===== src/rtl/imem_pkg.sv =====
// Shared definitions for the instruction memory unit: state encoding,
// default NOP word and the index-width helper.
package imem_pkg;

  typedef enum logic {
    S_LOAD = 1'b0,
    S_RUN  = 1'b1
  } imem_state_t;

  localparam logic [31:0] NOP_DEFAULT = 32'h0000_0000;

  function automatic int idx_width(input int depth);
    return $clog2(depth);
  endfunction

endpackage


===== src/rtl/imem_array.sv =====
// DEPTH x DATA_W storage with one synchronous write port and one registered
// read port. Contents and read register are deliberately not reset.
module imem_array #(
  parameter int DATA_W = 32,
  parameter int DEPTH  = 64,
  parameter int IDX_W  = 6
) (
  input  logic              clk,
  input  logic              we,
  input  logic [IDX_W-1:0]  wr_idx,
  input  logic [DATA_W-1:0] wr_data,
  input  logic              rd_en,
  input  logic [IDX_W-1:0]  rd_idx,
  output logic [DATA_W-1:0] rd_data
);

  logic [DATA_W-1:0] mem [DEPTH];

  always_ff @(posedge clk) begin
    if (we) begin
      mem[wr_idx] <= wr_data;
    end
    if (rd_en) begin
      rd_data <= mem[rd_idx];
    end
  end

endmodule


===== src/rtl/instr_mem_unit.sv =====
// Instruction memory and fetch stage: streamed load phase, then registered fetches.
// Optional fetch counter port enabled by defining IMEM_FETCH_CNT_EN.
module instr_mem_unit
  import imem_pkg::*;
#(
  parameter int                DATA_W   = 32,
  parameter int                DEPTH    = 64,
  parameter int                ADDR_W   = 32,
  parameter logic [DATA_W-1:0] NOP_WORD = NOP_DEFAULT
) (
  input  logic              clk,
  input  logic              rst_n,
  input  logic              ld_valid,
  output logic              ld_ready,
  input  logic [DATA_W-1:0] ld_data,
  input  logic              ld_last,
  output logic              mem_ready,
  input  logic [ADDR_W-1:0] pc,
  input  logic              fetch_en,
  output logic [DATA_W-1:0] instr,
  output logic              instr_valid,
  output logic              fault
`ifdef IMEM_FETCH_CNT_EN
  ,
  output logic [31:0]       fetch_cnt
`endif
);

  localparam int IDX_W = idx_width(DEPTH);

  imem_state_t       state_q, state_d;
  logic [IDX_W-1:0]  ld_ptr;
  logic              active_q;
  logic [ADDR_W-3:0] pc_idx;
  logic              bad_addr;
  logic              ld_fire;
  logic              fetch_go;
  logic [DATA_W-1:0] rd_data;

  assign pc_idx   = pc[ADDR_W-1:2];
  assign bad_addr = (pc[1:0] != 2'b00) || (pc_idx >= (ADDR_W-2)'(DEPTH));
  assign ld_fire  = ld_valid && ld_ready;
  assign fetch_go = (state_q == S_RUN) && fetch_en;

  // active_q keeps ld_ready low while reset is held and for the release edge
  always_ff @(posedge clk or negedge rst_n) begin
    if (!rst_n) begin
      state_q  <= S_LOAD;
      active_q <= 1'b0;
    end else begin
      state_q  <= state_d;
      active_q <= 1'b1;
    end
  end

  always_comb begin
    state_d   = state_q;
    ld_ready  = 1'b0;
    mem_ready = 1'b0;
    case (state_q)
      S_LOAD: begin
        ld_ready = active_q;
        if (ld_fire && (ld_last || ld_ptr == IDX_W'(DEPTH - 1))) begin
          state_d = S_RUN;
        end
      end
      S_RUN: begin
        mem_ready = 1'b1;
      end
      default: state_d = S_LOAD;
    endcase
  end

  always_ff @(posedge clk or negedge rst_n) begin
    if (!rst_n) begin
      ld_ptr      <= '0;
      fault       <= 1'b0;
      instr_valid <= 1'b0;
    end else begin
      if (ld_fire) begin
        ld_ptr <= ld_ptr + 1'b1;
      end
      if (fetch_go) begin
        fault       <= bad_addr;
        instr_valid <= 1'b1;
      end
    end
  end

`ifdef IMEM_FETCH_CNT_EN
  always_ff @(posedge clk or negedge rst_n) begin
    if (!rst_n) begin
      fetch_cnt <= '0;
    end else if (fetch_go) begin
      fetch_cnt <= fetch_cnt + 32'd1;
    end
  end
`endif

  imem_array #(
    .DATA_W (DATA_W),
    .DEPTH  (DEPTH),
    .IDX_W  (IDX_W)
  ) u_array (
    .clk     (clk),
    .we      (ld_fire),
    .wr_idx  (ld_ptr),
    .wr_data (ld_data),
    .rd_en   (fetch_go),
    .rd_idx  (pc_idx[IDX_W-1:0]),
    .rd_data (rd_data)
  );

  // The read register holds across stalls; faults and non-fetch states show NOP
  assign instr = (instr_valid && !fault) ? rd_data : NOP_WORD;

endmodule


===== config.mk =====
export PLATFORM = asap7
export DESIGN_NAME = instr_mem_unit
export DESIGN_NICKNAME = d
export VERILOG_FILES = /design/src/rtl/imem_pkg.sv /design/src/rtl/imem_array.sv /design/src/rtl/instr_mem_unit.sv
export SDC_FILE = /design/constraint.sdc
export NUM_CORES = 2
export LEC_CHECK = 0
export BUFFER_PORTS_ARGS = -buffer_cell BUFx4_ASAP7_75t_R
export CAP_MARGIN = 20
export CORE_ASPECT_RATIO = 0.6
export CORE_MARGIN = 1.5
export CORE_UTILIZATION = 62
export CORNER = BC
export DETAILED_ROUTE_END_ITERATION = 10
export PLACE_DENSITY = 0.81
export SYNTH_ARGS = -nofsm -noshare
export SYNTH_HDL_FRONTEND = slang
export SYNTH_SLANG_ARGS = --single-unit

===== constraint.sdc =====
# times in ps, capacitances in fF
create_clock -name clk -period 340 [get_ports clk]
set_clock_uncertainty 15 [all_clocks]
set_input_delay 0 -clock clk [delete_from_list [all_inputs] [get_ports clk]]
set_output_delay 0 -clock clk [all_outputs]
set_load 2 [all_outputs]

Word level (Yosys, flattened, before mapping)
Memories as Yosys holds them, arrays and structs flattened. A register that Yosys moved wholly into a read port is not among the register bits.
Cells that the tools add are included.
Widths: inputs -> output; s select.
- bits in registers: 10
- bits in writable memories: 2048
- memories: 1
- bits of input ports: 69
- output and inout port bits: 36
- add/subtract/negate cells: 1
- equality and inequality tests: 1
- reduce and logical (&&, ||, !) cells: 8
- mux-type cells: 7
- $lt $le $gt $ge: 1
- memories (memory ; depth ; bits a word ; rd ports ; clocked after memory_dff ; wr ports ; line ; source):
    u_array.mem ; 64 ; 32 ; 1 ; 1 ; 1 ; imem_array.sv:17 ; logic [DATA_W-1:0] mem [DEPTH];
- operators by type and width (cell ; number):
    $mux 32 ; 1
    $ge 30x7->1 const B ; 1
    $add 6x1->6 const B ; 1
    $eq 6x6->1 const B ; 1
    $mux 1 ; 6
    $logic_and 1x1->1 ; 4
    $logic_or 1x1->1 ; 2
    $reduce_bool 2->1 ; 1
    $logic_not 1->1 ; 1

Longest topological paths before layout
- depth after elaboration: 5
- mapped depth: 11
- depth with buffers taken out: 7

Hierarchy
From an unflattened synthesis, not the netlist that was laid out.
- cells, all modules: 11285
- area total of the unflattened synthesis: 1399.549 um2
- by module, submodules not included (module ; area an instance (um2) ; cells an instance ; times used):
    imem_array ; 1389.037 ; 11198 ; 1
    instr_mem_unit ; 10.512 ; 87 ; 1

Worst setup path after synthesis
Ideal clock, no wire load.
- path kind: register to register
- start: register state_q
- end: memory u_array.mem[63][13]
- setup slack: 66.8 ps
- cell stages (with the launch flop): 11
- buffers on the path: 3
- arrival time: 243.1 ps
- setup time: 15.1 ps
- path through: DFFASRHQNx1 -> INVx3 -> OR4x1 -> OR3x1 -> BUFx6f -> OR3x1 -> OR2x2 -> BUFx6f -> BUFx12f -> NAND2x1 -> OA21x2
- cells in the longest elaborated chain, start to end: 4
- RTL lines (item ; line ; source):
    start: declaration ; instr_mem_unit.sv:31 ; imem_state_t state_q, state_d;
    start signal: assignment ; instr_mem_unit.sv:51 ; state_q <= state_d;
    $mux 1 ; instr_mem_unit.sv:60 ; case (state_q)
    $logic_and 1x1->1 ; instr_mem_unit.sv:42 ; assign ld_fire = ld_valid && ld_ready;
    $mux 1 ; imem_array.sv:20 ; if (we) begin
    $mux 1 (implied by the code) ; imem_array.sv:21 ; mem[wr_idx] <= wr_data;
    end: declaration ; imem_array.sv:17 ;
Every way passes these cells.

Worst setup path after layout
- start: register ld_ptr[0]
- end: register state_q
- cells in the longest elaborated chain, start to end: 5
- RTL lines (item ; line ; source):
    start: declaration ; instr_mem_unit.sv:32 ; logic [IDX_W-1:0] ld_ptr;
    start signal: assignment ; instr_mem_unit.sv:81 ; ld_ptr <= ld_ptr + 1'b1;
    $eq 6x6->1 ; instr_mem_unit.sv:63 ; if (ld_fire && (ld_last || ld_ptr == IDX_W'(DEPTH - 1))) begin
    $logic_or 1x1->1 ; instr_mem_unit.sv:63 ;
    $logic_and 1x1->1 ; instr_mem_unit.sv:63 ;
    $mux 1 ; instr_mem_unit.sv:63 ;
    $mux 1 ; instr_mem_unit.sv:60 ;
    named net state_d ; instr_mem_unit.sv:31 ;
The timed path passes the listed nets, and every way through them passes these cells.
A chain may end at the register's enable or synchronous reset.

==> flow_metrics.py <==
metrics = {
    "outcome": {
        "status": "finished, violations left",
        "violations": "max-slew violations",
    },
    "floorplan": {
        "core_area_sq_um": 2232,
        "ioPinCount": 105,
        "dieArea_sq_um": 2555,
        "die_w_um": 64.26,
        "die_h_um": 39.76,
        "start_util": 0.6255,
        "std_cell_rows": 135,
    },
    "synth": {
        "synth_common_cells": "2297 x AO21x1, 2080 x DFFHQNx1, 2021 x NOR2x1",
        "synth_most_common_cell": "AO21x1",
        "syn_area_sq_um": 1396,
        "synth_cell_types": 32,
        "yosysSeqAreaShare": 0.4371,
        "avgSynthCellArea_sq_um": 0.1249,
        "synth-seq-cells": 2090,
        "async_flop_share": 0.004785,
        "synth_top_cell_area_share": 0.4344,
        "syn-instance-count": 11180,
        "synth_ff_type": "DFFHQNx1",
        "synth_warnings": 1,
        "synth_top_area_cell": "DFFHQNx1",
        "synthTopCellsByArea": "DFFHQNx1 43%, AO21x1 14%, NOR2x1 13%",
    },
    "worst_setup_path": {
        "crit_path_start": "ld_ptr[0]",
        "arrival_ps": 373,
        "cp-start-kind": "register",
        "end_kind": "register",
        "path_class": "reg -> reg",
        "critPathMaxFanout": 25,
        "crit_chain": "OR4x1, OR3x1, OR3x1, OR2x2, BUFx3, AND3x1, BUFx2, INVx1, BUFx2",
        "required_ps": 397,
        "timing.rr.start": "ld_ptr[0]",
        "max_stage_delay_ps": 55,
        "cp_slowest_cell": "DFFASRHQNx1",
    },
    "finish": {
        "layout-drive-gt1-share": 0.2163,
        "fin_area_sq_um": 1456,
        "areaGrowthSynthToFinish_pct": 4.270,
        "nets": 11020,
        "num_antenna_cells": 0,
        "finalNonFillerCells": 11430,
    },
    "detailed_routing": {
        "drt-total-wl_um": 33920,
        "drt_pass1_iterations": 5,
        "viasPerCell": 8.611,
        "drc": 0,
        "postRouteAntennaNets": 0,
        "drt-initial-drc-count": 2881,
        "num_vias": 98460,
        "post_drt_wl_per_cell_um": 2.966,
    },
    "global_routing": {
        "grt_util_all_layers": 0.1536,
        "use_m3": 0.2951,
        "grt-ovfl-total": 0,
        "grt_max_degree": 81,
        "use_m4": 0.03720,
        "grt_pass1_vias": 85510,
        "grt-busiest-layer": "M2",
        "grt_use_m2": 0.3985,
        "grt_pass1_wl_um": 49790,
    },
    "sta": {
        "tightestPinTransition_ps": 328.5,
        "relSlewSlack": -0.02664,
        "drv_slew": 30,
        "fmax_mhz": 3165,
        "finalCriticalPeriod_ps": 315.9,
        "finalCritPeriodShare": 0.9292,
        "setup_viol": 0,
        "rsz0062_at_grt": "no",
        "hold_viol": 0,
        "tns_ps": 0,
    },
    "pwr": {
        "p_total_mw": 19.61,
        "ir_drop_v": 0.01057,
        "power_density_nw_per_um2": 13470,
        "leakage_nw": 943.2,
    },
    "flow_run": {
        "drv_cap": 0,
    },
    "clock_tree": {
        "cts_tree": "done",
        "cts-root-buf": "BUFx16f",
        "cts.htree.levels": 3,
        "clock_latency_ps": 91,
        "cts_setup_buffers": 0,
        "cts_made_buffers": 92,
        "clock_sinks": 2090,
        "worst_setup_hold_path_clk_slew_ps": 21,
        "cts_max_path_buffers": 3,
    },
    "place": {
        "numPortBuffers": 104,
        "placed_area_sq_um": 1387,
        "place_hpwl_um": 21860,
        "gp_congestion": 0.6025,
        "placed_cells": 11060,
    },
    "hold_path": {
        "hp-class": "in -> reg",
        "hold_start": "ld_data[10]",
    },
}
metal layers:
metal | routed length (um) | part of all wire
M2 | 11990 | 0.35
M5 | 724 | 0.021
M6 | 7 | 0.00021
M4 | 5874 | 0.17
M3 | 15320 | 0.45
M7 | 3 | 0.000088
state kept, by name (all words and copies together), names as in the netlist:
register / flops
fault: 1
state_q: 1
u_array.rd_data: 32
u_array.mem: 2048
ld_ptr: 6
active_q: 1
instr_valid: 1
cells in the final DEF (no fill, tap or decap), drive strengths merged:
cell type	instances
NAND2	892
AND2	171
AOI21	46
OR5	20
OR2	82
OA22	1
CKINVDC	4
OR4	119
BUF	881
OA33	23
OAI21	3
DFFHQN	2080
XNOR2	6
AND3	120
NOR2	2057
OA211	919
DFFASRHQN	10
OA222	1
AOI211	19
INV	850
AND4	3
AO33	1
OA21	217
AO21	2297
TIEHI	11
OR3	194
final cells by class:
type / count / area (sq um)
inverters: 829 / 36.46
multi-input cells: 7191 / 669.5
well taps: 407 / 11.87
repair buffers: 738 / 72.90
tie cells: 11 / 0.4811
clock buffers: 143 / 51.10
clock inverters: 25 / 3.237
fillers: 10560 / 776.2
flip-flops and latches: 2090 / 610.3
final timing paths:
path	slack, ps	endpoint	depth (start not counted)
min in group asynchronous	39	instr_valid	11
setup reg to reg	24	state_q	9
setup / recovery	24	state_q	9
hold reg to reg	30	u_array.mem[63][3]	2
max in group asynchronous	251	ld_ptr[1]	11
hold / removal	11	u_array.mem[39][10]	4
worst max-delay path: cells and delay by family, from the launching register on:
family	cells	cell delay [ps]
buffers and inverters	4	62
DFF	1	55
and+or+nand+nor	5	168
logic make-up after synthesis:
kind of cell    share of synthesized area
simple gates                       0.2324
compound gates                     0.2458
flops                              0.4371
buf+inv                           0.08401
xor+xnor                        0.0006892
other cells                    0.00003133
through the flow:
stage          hold slack, ps  worst slack [ps]  utilization
2_1_floorplan          -31.90             66.79            -
3_3_place_gp           -4.554             23.87       0.6212
3_5_place_dp           -4.701             18.68       0.6212
4_1_cts               0.01481             15.58       0.6522
5_1_grt                 6.437             15.76       0.6522
6_report                10.73             24.07       0.6522
power by group:
| part | total [mW] | switching (mW) | internal, mW |
|---|---|---|---|
| logic | 2.08 | 1.02 | 1.06 |
| registers | 9.69 | 0.275 | 9.42 |
| clock network | 7.83 | 3.30 | 4.54 |
| total | 19.6 | 4.59 | 15.0 |
what timing repair did:
item | CTS | global route
hold buffers | 203 | 0
endpoints found under the hold margin | 2099 | 0
endpoints found under the setup margin | 0 | 1
gates resized for setup | 0 | 1
No activity file was read; power rests on OpenSTA's default activity.
